**config.mk**
```make
export PLATFORM = ihp-sg13g2
export DESIGN_NAME = alu32_serial_seq
export DESIGN_NICKNAME = d
export VERILOG_FILES = /design/src/rtl/alu32_serial_seq.sv
export SDC_FILE = /design/constraint.sdc
export NUM_CORES = 1
export LEC_CHECK = 0
export ABC_AREA = 1
export BUFFER_PORTS_ARGS = -buffer_cell sg13g2_buf_4
export CAP_MARGIN = 15
export CORE_MARGIN = 18
export CORE_UTILIZATION = 57
export DETAILED_ROUTE_END_ITERATION = 12
export PLACE_DENSITY = 0.79
export RECOVER_POWER = 100
export SLEW_MARGIN = 20
export SYNTH_ARGS = -nofsm -noshare
export SYNTH_HDL_FRONTEND = slang
export SYNTH_SLANG_ARGS = --single-unit
```
**constraint.sdc**
```tcl
create_clock -name clk -period 1.5 [get_ports clk]
set_input_delay 0.15 -clock clk [delete_from_list [all_inputs] [get_ports clk]]
set_output_delay 0.15 -clock clk [all_outputs]
set_load 0.005 [all_outputs]
```
**src/rtl/alu32_serial_seq.sv**
```systemverilog
// Bit-serial ALU: one bit-slice per clock, LSB first, with a 1-bit carry between slices.
// Operands are latched on start; result and flags are registered on the FIN edge.
module alu32_serial_seq #(
  parameter int WIDTH = 32
) (
  input  logic             clk,
  input  logic             reset,
  input  logic             start,
  input  logic [2:0]       op,
  input  logic [WIDTH-1:0] a,
  input  logic [WIDTH-1:0] b,
  output logic [WIDTH-1:0] result,
  output logic             cout,
  output logic             overflow,
  output logic             zero,
  output logic             busy,
  output logic             done
);

  localparam int CW = $clog2(WIDTH + 1);

  localparam logic [2:0] OP_AND = 3'b000;
  localparam logic [2:0] OP_OR  = 3'b001;
  localparam logic [2:0] OP_XOR = 3'b010;
  localparam logic [2:0] OP_ADD = 3'b011;
  localparam logic [2:0] OP_SUB = 3'b100;
  localparam logic [2:0] OP_SLT = 3'b101;
  localparam logic [2:0] OP_NOR = 3'b110;

  typedef enum logic [1:0] {IDLE = 2'd0, RUN = 2'd1, FIN = 2'd2} state_t;

  state_t           state_q;
  logic [WIDTH-1:0] a_q, b_q, acc_q, result_q;
  logic [2:0]       op_q;
  logic [CW-1:0]    cnt_q;
  logic             carry_q, cin_msb_q, cout_msb_q, sum_msb_q;
  logic             cout_q, overflow_q, zero_q, busy_q, done_q;

  logic             ax, bx, sum, carry_d, bit_d;
  logic             arith, ovf_raw, cout_d, overflow_d, zero_d;
  logic [WIDTH-1:0] result_d;

  assign result   = result_q;
  assign cout     = cout_q;
  assign overflow = overflow_q;
  assign zero     = zero_q;
  assign busy     = busy_q;
  assign done     = done_q;

  // One slice: operand bits shift out of a_q/b_q at bit 0
  always_comb begin
    ax = a_q[0];
    bx = b_q[0];
    case (op_q)
      OP_SUB, OP_SLT: bx = ~b_q[0];
      OP_NOR: begin
        ax = ~a_q[0];
        bx = ~b_q[0];
      end
      default: ;
    endcase
    sum     = ax ^ bx ^ carry_q;
    carry_d = (ax & bx) | (carry_q & (ax ^ bx));
    case (op_q)
      OP_AND, OP_NOR:         bit_d = ax & bx;
      OP_OR:                  bit_d = ax | bx;
      OP_XOR:                 bit_d = ax ^ bx;
      OP_ADD, OP_SUB, OP_SLT: bit_d = sum;
      default:                bit_d = 1'b0;
    endcase
  end

  always_comb begin
    arith      = (op_q == OP_ADD) || (op_q == OP_SUB);
    ovf_raw    = cin_msb_q ^ cout_msb_q;
    overflow_d = arith & ovf_raw;
    cout_d     = arith & cout_msb_q;
    result_d   = acc_q;
    if (op_q == OP_SLT) begin
      result_d    = '0;
      result_d[0] = sum_msb_q ^ ovf_raw;
    end
    zero_d = (result_d == '0);
  end

  always_ff @(posedge clk) begin
    if (reset) begin
      state_q    <= IDLE;
      a_q        <= '0;
      b_q        <= '0;
      op_q       <= OP_AND;
      acc_q      <= '0;
      cnt_q      <= '0;
      carry_q    <= 1'b0;
      cin_msb_q  <= 1'b0;
      cout_msb_q <= 1'b0;
      sum_msb_q  <= 1'b0;
      result_q   <= '0;
      cout_q     <= 1'b0;
      overflow_q <= 1'b0;
      zero_q     <= 1'b0;
      busy_q     <= 1'b0;
      done_q     <= 1'b0;
    end else begin
      done_q <= 1'b0;
      case (state_q)
        IDLE: begin
          if (start) begin
            a_q     <= a;
            b_q     <= b;
            op_q    <= op;
            acc_q   <= '0;
            cnt_q   <= '0;
            carry_q <= (op == OP_SUB) || (op == OP_SLT);
            busy_q  <= 1'b1;
            state_q <= RUN;
          end
        end
        RUN: begin
          acc_q   <= {bit_d, acc_q[WIDTH-1:1]};
          a_q     <= a_q >> 1;
          b_q     <= b_q >> 1;
          carry_q <= carry_d;
          cnt_q   <= cnt_q + CW'(1);
          if (cnt_q == CW'(WIDTH - 1)) begin
            cin_msb_q  <= carry_q;
            cout_msb_q <= carry_d;
            sum_msb_q  <= sum;
            state_q    <= FIN;
          end
        end
        FIN: begin
          result_q   <= result_d;
          cout_q     <= cout_d;
          overflow_q <= overflow_d;
          zero_q     <= zero_d;
          done_q     <= 1'b1;
          busy_q     <= 1'b0;
          state_q    <= IDLE;
        end
        default: state_q <= IDLE;
      endcase
    end
  end

endmodule
```
## Word-level counts from Yosys, hierarchy flattened

Index checks and enable logic that the tools add are counted.

| word-level totals | value |
|---|---|
| bits in registers | 148 |
| input bits | 70 |
| output and inout port bits | 37 |
| word-level logic and storage cells | 77 |

| cells by class | value |
|---|---|
| $add $sub $neg | 1 |
| equal/unequal tests | 13 |
| muxes and demuxes | 20 |
| bitwise operators | 12 |
| reduce and logical (&&, ||, !) cells | 15 |

Operators with widths:

| cell | number |
|---|---|
| case mux 32 bit (2 select lines) | 3 |
| 2-to-1 mux 32 bit | 4 |
| logical NOT 32 bit | 1 |
| == test 3 bit (second input constant) | 5 |
| case mux 6 bit (2 select lines) | 1 |
| AND reduction 2 bit | 5 |
| adder 6 x 1 -> 6 bit (second input constant) | 1 |
| == test 3 x 2 -> 1 bit (second input constant) | 2 |
| == test 6 x 5 -> 1 bit (second input constant) | 1 |
| 2-to-1 mux 6 bit | 1 |
| OR reduction 3 bit | 2 |
| 2-to-1 mux 1 bit | 5 |
| bitwise AND 1 bit | 4 |
| 2-to-1 mux 2 bit | 2 |
| inequality test 2 bit (second input constant) | 2 |
| case mux 1 bit (2 select lines) | 2 |
| case mux 1 bit (4 select lines) | 1 |
| case mux 2 bit (2 select lines) | 1 |
| nonzero test 2 bit | 2 |
| bitwise XOR 1 bit | 4 |
| == test 3 x 1 -> 1 bit (second input constant) | 1 |
| logical NOT 3 bit | 1 |
| == test 2 x 1 -> 1 bit (second input constant) | 1 |
| == test 2 bit (second input constant) | 1 |
| other kinds (5) | 8 |

## Longest topological paths before layout

Gate-level depths: netlist (run 1).

| depth | value |
|---|---|
| word-level depth | 7 |
| depth in mapped cells | 11 |
| depth with buffers taken out | 11 |

## Worst setup path after synthesis (run 1)

No wires, ideal clock.

| timing path | value |
|---|---|
| kind | reg2reg |
| start point | register op_q[2] |
| end point | register zero_q (netlist: zero) |
| library setup time | 127 ps |
| arrival | 942 ps |
| required time | 1373 ps |
| setup slack | 431 ps |
| stages on the path, launching flop included | 9 |
| path buffers | 3 |
| period minus slack after synthesis | 1069 ps |
| path through | dfrbpq_1 > buf_16 > nand3_1 > buf_4 > buf_8 > nand2_1 > nand3_1 > or4_1 > o21ai_1 |

| on the way | value |
|---|---|
| cells in the longest elaborated chain, start to end | 3 |

Ends and longest elaborated chain:

| element | RTL line | RTL |
|---|---|---|
| from (decl) | 34 | `logic [2:0] op_q;` |
| from (signal assigned) | 111 | `op_q <= op;` |
| == test 3 bit | 79 | `if (op_q == OP_SLT) begin` |
| 2-to-1 mux 32 bit | 79 |  |
| logical NOT 32 bit | 83 | `zero_d = (result_d == '0);` |
| to (signal assigned) | 136 | `zero_q <= zero_d;` |
| to (decl) | 37 | `logic cout_q, overflow_q, zero_q, busy_q, done_q;` |

No other way between the ends.
A chain may end at the register's enable or synchronous reset.

## Worst setup path in the final report (run 1)

| timing path | value |
|---|---|
| start point | register op_q[0] |
| end point | register zero_q (netlist: zero) |

The elaborated chain is that of the path after synthesis.

==> results of run 1 <==
## cells in the mapped netlist
library cell  instances  area (µm²)
dfrbpq_1            148        7250
a21oi_1             142        1290
o21ai_1             112        1020
nand2_1              68         494
nor2b_1              61         553
nor2_1               47         341
a22oi_1              33         358
buf_1                25         181
inv_1                22         120
buf_2                21         191
nand3_1              20         181
nand2_2               7        76.2
buf_4                 6        87.1
nor2_2                6        65.3
buf_8                 5         118
nand4_1               5        54.4
nor3_1                5        45.4
inv_2                 4        29.0
nand2b_1              3        27.2
xnor2_1               3        43.5
buf_16                2        90.7
and2_1                1        9.07
inv_4                 1        10.9
inv_8                 1        18.1
nor3_2                1        16.3
or4_1                 1        14.5
tiehi                 1        7.26
xor2_1                1        14.5
## per-layer routing
metal / track usage (%) / share of wire [%]
Metal2: 23.8 / 55
Metal3: 14.0 / 42
Metal4: 0 / 2.9
Metal5: 0 / 0
## critical path, cell delays in order (launching register included)
cell and delay [ns]:
dfrbpq_1 0.23, nand3_1 0.14, buf_2 0.14, buf_1 0.14
nand2_1 0.08, nand4_1 0.16, or4_1 0.21, o21ai_1 0.12
## sequential cells by signal (all words and copies together) (netlist names)
name and cells:
op_q 3, sum_msb_q 1, done 1, b_q 32, a_q 32, acc_q 32, overflow 1, cout 1
busy 1, cout_msb_q 1, state_q 2, carry_q 1, result 32, cnt_q 6, cin_msb_q 1, zero 1
## logic make-up after synthesis
kind of cell              after synthesis  synth area share [%]
AOI/OAI and AO/OA                     287                  21.0
xor gates and xnor gates                4                 0.457
buffers and inverters                  87                  6.66
DFF                                   148                  57.1
other                                   1                0.0571
and+or+nand+nor                       225                  14.8
## what timing repair did
action / in CTS / in global routing
endpoints found under the setup margin: 0 / 1
endpoints found under the hold margin: 6 / 0
gates resized for setup: 0 / 1
hold buffers: 6 / 0
## stage by stage
stage	total power (W)	hold WS, ns	setup WS (ns)	area, µm²
after floorplan	0.00602	0.262	0.431	13800
after global placement	0.00619	0.282	0.224	15300
after detailed placement	0.00620	0.285	0.169	15300
after CTS	0.0108	0.00914	0.112	17000
after global routing	0.0110	0.0128	0.00526	16900
final	0.0107	0.0291	0.131	16900
## path summary, 6_finish.rpt
kind / start / end / depth (start not counted)
setup / recovery: op_q[0] / zero / 7
hold / removal: a[15] / a_q[15] / 3
setup reg to reg: op_q[0] / zero / 7
hold reg to reg: result[6] / result[6] / 2
## report_power, final
group	switching (W)	internal, W
Clock	0.00137	0.00318
Combinational	0.000335	0.000250
Sequential	0.0000596	0.00553
Total	0.00176	0.00897
## area by class of cell
type | instances | share of cell area (%)
multi-input combinational | 516 | 27.0
sequential | 148 | 42.8
clock inverter | 12 | 0.385
inverter | 28 | 1.04
tie | 148 | 6.34
clock buffer | 49 | 8.88
timing repair buffer | 202 | 13.6
==> flow_summary.rst, run 1 <==
.. list-table::
   :header-rows: 1

   * - Metric
     - Value
   * - Synthesis-stage register bit count
     - 148
   * - Worst Path Arrival
     - 1.59 ns
   * - Number of synthesis warnings
     - 1
   * - Area of the multi-input gates
     - 4580 µm²
   * - Tapcell Cnt
     - 0
   * - Count of buffers added by post-CTS timing repair for setup
     - 0
   * - Sort of element at the start of the critical path
     - flop
   * - Total power density per cell area
     - 633 nW/µm²
   * - Commonest non-fill, non-tap cells in the layout
     - dfrbpq_1 (148), tiehi (148), a21oi_1 (142), o21ai_1 (112), buf_1 (86)
   * - DRC errors left
     - 0
   * - Max transition margin
     - 88.6%
   * - Clock transition at the registers of the reported paths
     - 0.03 ns
   * - Final min period
     - 1.37 ns
   * - Post-synthesis cell count
     - 752
   * - Leakage power of the design
     - 427 nW
   * - Initial antenna violation count
     - 0
   * - I/O Buffers
     - 106
   * - Endpoints failing setup
     - 0
   * - Post-layout net count
     - 1163
   * - Peak clock frequency supported by timing
     - 730 MHz
   * - Mean post-synth cell area
     - 16.9 µm²
   * - Violations in the final reports
     - max-fanout violations
   * - Worst-skew pair later-pin latency
     - 0.37 ns
   * - Path type of the worst setup path
     - reg2reg
   * - Metal4 routed wirelength
     - 656 µm
   * - Number of core rows
     - 39
   * - Final HPWL from detailed placement
     - 17200 µm
   * - DRC violation total after the first TritonRoute iteration
     - 311
   * - Setup slack on the worst flop-to-flop path
     - 0.13 ns
   * - Post-synthesis instance area
     - 12700 µm²
   * - Vias
     - 5925
   * - Pin count of the biggest net entering global routing
     - 17
   * - Relative area change from synthesis to final layout
     - 33.4%
   * - Type of element capturing the critical path
     - flop
   * - Maximum resistive drop on vdd
     - 0.0113 V
   * - Clock sink total
     - 148
   * - Number of routed nets with antenna violations
     - 0
   * - First-pass detailed-route iteration total
     - 4
   * - Hold WC Path Type
     - in2reg
   * - Detail Route Metal3 WL
     - 9450 µm
   * - Maximum root-to-sink buffer count
     - 3
   * - Average vias per placed instance
     - 5.37
   * - Root Buffer
     - buf_8
   * - X dimension of the die
     - 185 µm
   * - Number of max-cap violations
     - 0
   * - Setup TNS
     - 0 ns
   * - Count of non-filler cells in the finished layout
     - 1103
   * - TritonCTS buffer count
     - 49
   * - Worst-path maximum fanout
     - 8
   * - Total core area
     - 21900 µm²
   * - Global Route Usage Sum
     - 9.17%
   * - Global-route wire length before repair
     - 36900 µm
   * - Overflow left after global routing
     - 0
   * - Number of global-route vias before repair
     - 6137
   * - Cell variety after synth
     - 28
   * - Cell total after placement
     - 1036
   * - Diode insertion count for antenna repair
     - 0
   * - Footprint of the flip-flops and latches
     - 7250 µm²
   * - Fin. Hold Viols
     - 0
   * - Routability-driven placement congestion ratio
     - 0.517
   * - Endpoint required time on the critical path
     - 1.72 ns
   * - Result of the run
     - complete, but fails checks
   * - Fill cell total of the finished layout
     - 941
   * - Starting density of the core
     - 57.9%
   * - Detail-routed net length per standard cell
     - 20.5 µm
   * - Fraction of the yosys area taken by sequential cells
     - 57.1%
   * - Max-slew violation count
     - 0
   * - Number of max-fanout violations in the final report
     - 1
   * - Fraction of layout instances using a drive strength above 1
     - 12.3%
   * - Final Cycle Share
     - 91.3%
   * - Final core utilization
     - 77.2%
   * - Wire length on Metal2
     - 12500 µm
   * - RSZ-0062 raised after global routing
     - no
   * - Clock tree skew after final layout
     - 0.00548 ns
   * - CTS tree
     - built
   * - Die Footprint
     - 34300 µm²
   * - Top-level port count
     - 107
   * - Htree depth
     - 5
   * - Worst Tran Pin Value
     - 0.287 ns
   * - Y dimension of the die
     - 185 µm
   * - Final wirelength
     - 22600 µm
Power figures use the tool's default switching activity.
==> run 2, diff against run 1 <==
- ABC_AREA: 1 -> 0
- CORE_UTILIZATION: 57 -> 58
==> run 2 against run 1 <==
Net effect:
- the flow still finishes with violations (max-fanout violations)
- clock-buffer cell count did not move
- die area rose by 3.5%
- core utilization fell by 2.4 points
- total power fell by 0.33%
- combinational power barely moved
- global-route usage rose by 0.061 points
- fmax fell by 1.3%
==> flow_summary.rst, run 2 <==
.. list-table::
   :header-rows: 1

   * - Metric
     - Value
   * - Result of the run
     - complete, but fails checks
   * - Violations in the final reports
     - max-fanout violations
   * - Global-route wire length before repair
     - 39100 µm
   * - Synthesis-stage register bit count
     - 148
   * - RSZ-0062 raised after global routing
     - no
   * - Number of max-fanout violations in the final report
     - 1
   * - Worst slack at placement
     - 0.133 ns
   * - Maximum root-to-sink buffer count
     - 3
   * - Final design instance area without fill
     - 17200 µm²
   * - Depth of the worst register-to-register path
     - 9
   * - Switching share of total power
     - 16.5%
   * - Final wirelength
     - 24200 µm
   * - Flip-flop cell with the highest count after synthesis
     - dfrbpq_1
   * - Top post-synthesis cells by count
     - dfrbpq_1 (148), a21oi_1 (144), nand2_1 (140), nor2_1 (115), a22oi_1 (69)
   * - Number of synthesis warnings
     - 1
   * - Worst-skew pair later-pin latency
     - 0.37 ns
   * - Setup slack on the worst flop-to-flop path
     - 0.11 ns
   * - Max-slew violation count
     - 0
   * - Parity-gate share of the synthesized area counting xor and xnor cells
     - 0.538%
   * - Type of element capturing the critical path
     - flop
   * - Number of core rows
     - 40
   * - Cell with the most instances after synthesis
     - dfrbpq_1
   * - Number of global-route vias before repair
     - 6258
   * - Sort of element at the start of the critical path
     - flop
   * - Initial antenna violation count
     - 0
   * - Routability-driven placement congestion ratio
     - 0.511
   * - Path type of the worst setup path
     - reg2reg
   * - Root Buffer
     - buf_8
   * - Synthesized-area fraction occupied by ao, oa, aoi and oai cells
     - 17.0%
   * - Share of cell area taken by muxes after synthesis
     - 0.269%
   * - Start of the worst register-to-register path
     - state_q[0]
   * - Commonest non-fill, non-tap cells in the layout
     - dfrbpq_1 (148), tiehi (148), a21oi_1 (144), nand2_1 (140), nor2_1 (117)
   * - First-pass detailed-route iteration total
     - 4
   * - Simple logic cell fraction of the synthesized area
     - 17.2%
   * - Setup TNS
     - 0 ns
   * - Worst-path maximum fanout
     - 8
   * - Number of routed nets with antenna violations
     - 0
   * - Final HPWL from detailed placement
     - 18300 µm
   * - Pint
     - 0.00892 W
   * - Final min period
     - 1.39 ns
   * - Critical hold path startpoint
     - a[24]
   * - Maximum resistive drop on vdd
     - 0.00947 V
   * - Final Cycle Share
     - 92.4%
   * - Post-synthesis instance area
     - 13500 µm²
   * - Clock sink total
     - 148
   * - Worst hold slack
     - 0.0334 ns
   * - Post-synthesis cell count
     - 801
   * - Worst Hold End
     - a_q[24]
   * - Post-layout net count
     - 1210
   * - Fraction of layout instances using a drive strength above 1
     - 11.3%
   * - Overflow left after global routing
     - 0
   * - Starting density of the core
     - 58.6%
   * - I/O Buffers
     - 106
   * - Relative area change from synthesis to final layout
     - 27.6%
   * - Mean post-synth cell area
     - 16.8 µm²
   * - TritonCTS buffer count
     - 49
   * - Die Footprint
     - 35500 µm²
   * - Diode insertion count for antenna repair
     - 0
   * - Proportion of netlist area held by the largest area contributor
     - 53.8%
   * - Cells on Worst Hold Path
     - 5
   * - Count of buffers added by post-CTS timing repair for setup
     - 0
   * - Average vias per placed instance
     - 5.37
   * - Detail-routed net length per standard cell
     - 21.1 µm
   * - Final Worst Setup Slack
     - 0.113 ns
   * - Vias
     - 6174
   * - Htree depth
     - 5
   * - Fin. Hold Viols
     - 0
   * - CTS tree
     - built
   * - Portion of total power attributed to sequential cells
     - 51.9%
   * - Dominant combinational cell family by area after synthesis
     - simple AND/OR/NAND/NOR gates
   * - Clock tree skew after final layout
     - 0.00366 ns
   * - Cell variety after synth
     - 35
   * - Fraction of power consumed by the clock network
     - 42.7%
   * - Peak clock frequency supported by timing
     - 721 MHz
   * - Reg2Reg Capture Point
     - b_q[24]
   * - Worst Path Arrival
     - 1.63 ns
   * - Worst Tran Pin Value
     - 0.247 ns
   * - Cell taking the most area after synthesis
     - dfrbpq_1
   * - Y dimension of the die
     - 188 µm
   * - Max transition margin
     - 90.2%
   * - Number of max-cap violations
     - 0
   * - Switch Pwr
     - 0.00177 W
   * - X dimension of the die
     - 188 µm
   * - Gate power share
     - 5.4%
   * - DRC violation total after the first TritonRoute iteration
     - 417
   * - Fraction of the yosys area taken by sequential cells
     - 53.8%
   * - Total core area
     - 23000 µm²
   * - Endpoint required time on the critical path
     - 1.74 ns
   * - Pin count of the biggest net entering global routing
     - 17
   * - Hold WC Path Type
     - in2reg
   * - Top-level port count
     - 107
   * - Total power density per cell area
     - 621 nW/µm²
   * - Total cell area at the placement stage
     - 15600 µm²
   * - Clock transition at the registers of the reported paths
     - 0.03 ns
   * - Global Route Usage Sum
     - 9.23%
   * - Tapcell Cnt
     - 0
   * - Endpoints failing setup
     - 0
   * - Cell types with the largest area share after synthesis
     - dfrbpq_1 (54%), a21oi_1 (9.7%), nand2_1 (7.5%)
   * - DRC errors left
     - 0
   * - Leakage power of the design
     - 477 nW
-- run 2: metal layers --
metal / up-vias / wire, µm / track usage [%]
Metal1: 3366 / - / -
Metal2: 2708 / 13700 / 24.6
Metal5: - / 0 / 0
Metal4: 0 / 497 / 0.0626
Metal3: 100 / 10000 / 13.6
-- run 2: critical path, stage by stage, from the launching register on --
cell and delay (ns):
dfrbpq_1 0.26, nor2b_2 0.16, buf_1 0.17, buf_2 0.12, buf_1 0.17, buf_1 0.12
nand2_1 0.07, a21oi_1 0.08, a21oi_1 0.05, nor2_1 0.07
-- run 2: through the flow --
stage	util, %	power, W	std cells
after floorplan	-	0.00602	948
after global placement	67.9	0.00614	1081
after detailed placement	67.9	0.00616	1083
after CTS	75.2	0.0107	1150
after global routing	74.8	0.0110	1150
final	74.8	0.0107	1150
-- run 2: cell type report --
class	instances	area [µm²]
inverter	39	225
fill	1020	5800
tie	148	1070
sequential	148	7250
clock inverter	12	65.3
clock buffer	49	1500
timing repair buffer	210	2370
multi-input combinational	544	4720
-- run 2: cells by family (layout without fill, tap and decap cells) --
family / count (synthesis) / after routing
AO/OA/AOI/OAI: 237 / 237
buffers and inverters: 108 / 310
XOR/XNOR: 5 / 5
multiplexers: 2 / 2
other: 1 / 148
AND/OR/NAND/NOR: 300 / 300
flip-flops: 148 / 148
-- run 2: how the worst max path moves through the flow --
stage                from         end  cells past startpoint
2_1_floorplan  state_q[0]  result[21]                      9
3_3_place_gp   state_q[0]      a_q[8]                      8
3_5_place_dp   state_q[0]     b_q[24]                      9
4_1_cts        state_q[0]     b_q[24]                      9
5_1_grt        state_q[0]     b_q[24]                      9
6_report       state_q[0]     b_q[24]                      9
-- run 2: what timing repair did --
action / 4_1_cts / 5_1_grt
endpoints found under the hold margin: 6 / 0
hold buffers: 6 / 0
setup endpoints to repair: 0 / 0
gates resized for setup: 0 / 0
-- run 2: power groups by stage --
| stage | logic (W) | clock network [W] | registers (W) |
|---|---|---|---|
| floorplan | 0.000453 | 0 | 0.00557 |
| detailed placement | 0.000567 | 0 | 0.00559 |
| global placement | 0.000552 | 0 | 0.00559 |
| CTS | 0.000583 | 0.00460 | 0.00555 |
| finish | 0.000582 | 0.00456 | 0.00555 |
| global route | 0.000654 | 0.00479 | 0.00556 |
==> run 3, diff against run 2 <==
- ABC_AREA: 0 -> 1
- CORE_UTILIZATION: 58 -> 57
- PLACE_DENSITY: 0.79 -> 0.87
==> run 3 against run 2 <==
Net effect:
- the flow still finishes with violations (max-fanout violations)
- routed wire length grew 2.2%
- worst setup slack gained 0.0098 ns
- sequential power grew 0.7%
- global-route usage grew 0.67 points
- design area shrank 0.84%
- fmax grew 0.71%
- non-clock buffer count grew 2
- via count grew 0.42%
- clock-buffer cell count is the same
- sequential cell count is the same
- largest power group unchanged
==> flow_summary.rst, run 3 (synthesis gave the netlist of run 1 again) <==
.. list-table::
   :header-rows: 1

   * - Metric
     - Value
   * - DRC violation total after the first TritonRoute iteration
     - 455
   * - Gate power share
     - 5.7%
   * - Y dimension of the die
     - 185 µm
   * - Root Buffer
     - buf_8
   * - Fraction of power consumed by the clock network
     - 42.4%
   * - Die Footprint
     - 34300 µm²
   * - Detail-routed net length per standard cell
     - 22.2 µm
   * - Htree depth
     - 5
   * - Number of routed nets with antenna violations
     - 0
   * - Clock tree skew after final layout
     - 0.0143 ns
   * - Number of global-route vias before repair
     - 6225
   * - Relative area change from synthesis to final layout
     - 34.3%
   * - Final core utilization
     - 77.8%
   * - Post-layout net count
     - 1173
   * - CTS tree
     - built
   * - Footprint of the flip-flops and latches
     - 7250 µm²
   * - Worst-skew pair later-pin latency
     - 0.37 ns
   * - Maximum resistive drop on vdd
     - 0.0113 V
   * - Peak clock frequency supported by timing
     - 726 MHz
   * - Pint
     - 0.00897 W
   * - Worst-path maximum fanout
     - 8
   * - Wire length on Metal2
     - 13700 µm
   * - First-pass detailed-route iteration total
     - 5
   * - Average vias per placed instance
     - 5.57
   * - Number of max-cap violations
     - 0
   * - Starting density of the core
     - 57.9%
   * - Final min period
     - 1.38 ns
   * - Portion of total power attributed to sequential cells
     - 51.9%
   * - Fin. Hold Viols
     - 0
   * - I/O Buffers
     - 106
   * - Type of element capturing the critical path
     - flop
   * - X dimension of the die
     - 185 µm
   * - Max-slew violation count
     - 0
   * - Pin count of the biggest net entering global routing
     - 17
   * - Endpoints failing setup
     - 0
   * - Overflow left after global routing
     - 0
   * - Final Cycle Share
     - 91.8%
   * - Initial antenna violation count
     - 0
   * - Clock sink total
     - 148
   * - Design Power
     - 0.0108 W
   * - Final wirelength
     - 24800 µm
   * - Fraction of layout instances using a drive strength above 1
     - 12.8%
   * - TritonCTS buffer count
     - 49
   * - Maximum root-to-sink buffer count
     - 3
   * - Result of the run
     - complete, but fails checks
   * - Diode insertion count for antenna repair
     - 0
   * - Fill cell total of the finished layout
     - 889
   * - DRC errors left
     - 0
   * - Cell total after placement
     - 1041
   * - Total power density per cell area
     - 631 nW/µm²
   * - Total cell area at the placement stage
     - 15400 µm²
   * - Switching share of total power
     - 16.7%
   * - Path type of the worst setup path
     - reg2reg
   * - Violations in the final reports
     - max-fanout violations
   * - Final HPWL from detailed placement
     - 17800 µm
   * - Global-route wire length before repair
     - 39400 µm
   * - Max transition margin
     - 88.1%
   * - Number of max-fanout violations in the final report
     - 1
   * - Global Route Usage Sum
     - 9.90%
   * - Endpoint required time on the critical path
     - 1.73 ns
   * - Leakage power of the design
     - 431 nW
   * - Total core area
     - 21900 µm²
   * - Hold WC Path Type
     - in2reg
   * - Setup TNS
     - 0 ns
   * - Vias
     - 6200
   * - Area of the multi-input gates
     - 4590 µm²
   * - Tapcell Cnt
     - 0
   * - Count of non-filler cells in the finished layout
     - 1113
   * - RSZ-0062 raised after global routing
     - no
   * - Switch Pwr
     - 0.00179 W
   * - Setup slack on the worst flop-to-flop path
     - 0.12 ns
   * - Commonest non-fill, non-tap cells in the layout
     - dfrbpq_1 (148), tiehi (148), a21oi_1 (142), o21ai_1 (112), buf_1 (92)
   * - Routability-driven placement congestion ratio
     - 0.539
   * - Worst Tran Pin Value
     - 0.300 ns
   * - Top-level port count
     - 107
   * - Final design instance area without fill
     - 17100 µm²
   * - Metal4 routed wirelength
     - 1020 µm
   * - Detail Route Metal3 WL
     - 10000 µm
   * - Worst Path Arrival
     - 1.61 ns
   * - Clock transition at the registers of the reported paths
     - 0.03 ns
   * - Number of core rows
     - 39
   * - Sort of element at the start of the critical path
     - flop
## run 3: cell type report
type	instances	share of cell area, %
Inverter	28	1.04
Multi-Input combinational cell	516	26.9
Timing Repair Buffer	212	14.1
Sequential cell	148	42.5
Clock inverter	12	0.383
Tie cell	148	6.29
Clock buffer	49	8.81
## run 3: metal layers
layer	track usage [%]	share of wire (%)
Metal3	14.2	40
Metal5	0	0
Metal2	26.6	56
Metal4	0.197	4.1
## run 3: timing repair
| action | CTS | global route |
|---|---|---|
| setup buffers | 0 | 3 |
| resized for setup | 0 | 2 |
| endpoints found under the setup margin | 0 | 45 |
| hold buffers | 8 | 0 |
| hold endpoints to repair | 7 | 0 |
## run 3: power by group through the flow
stage	clock, W	combinational (W)	sequential, W
6_report	0.00457	0.000609	0.00559
2_1_floorplan	0	0.000400	0.00562
3_3_place_gp	0	0.000559	0.00563
3_5_place_dp	0	0.000577	0.00564
4_1_cts	0.00460	0.000600	0.00559
5_1_grt	0.00480	0.000683	0.00560
## run 3: critical path: stages, from the launching register on
cell and delay [ns]:
dfrbpq_1 0.21, inv_2 0.06, nand3_1 0.05, buf_4 0.12
buf_1 0.09, buf_1 0.08, buf_1 0.16, nor2_1 0.08
a21oi_1 0.13, nand3_1 0.14, o21ai_1 0.11
## run 3: through the flow
stage / setup WS [ns] / hold WS (ns)
CTS: 0.0392 / 0.0180
floorplan: 0.431 / 0.262
detailed placement: 0.130 / 0.286
global placement: 0.158 / 0.282
finish: 0.123 / 0.0380
global route: 0.0277 / 0.00299
## run 3: worst paths after layout
path	from	end	cells past startpoint
max	op_q[1]	zero	10
min	a[29]	a_q[29]	4
max reg2reg	op_q[1]	zero	10
min reg2reg	result[6]	result[6]	2
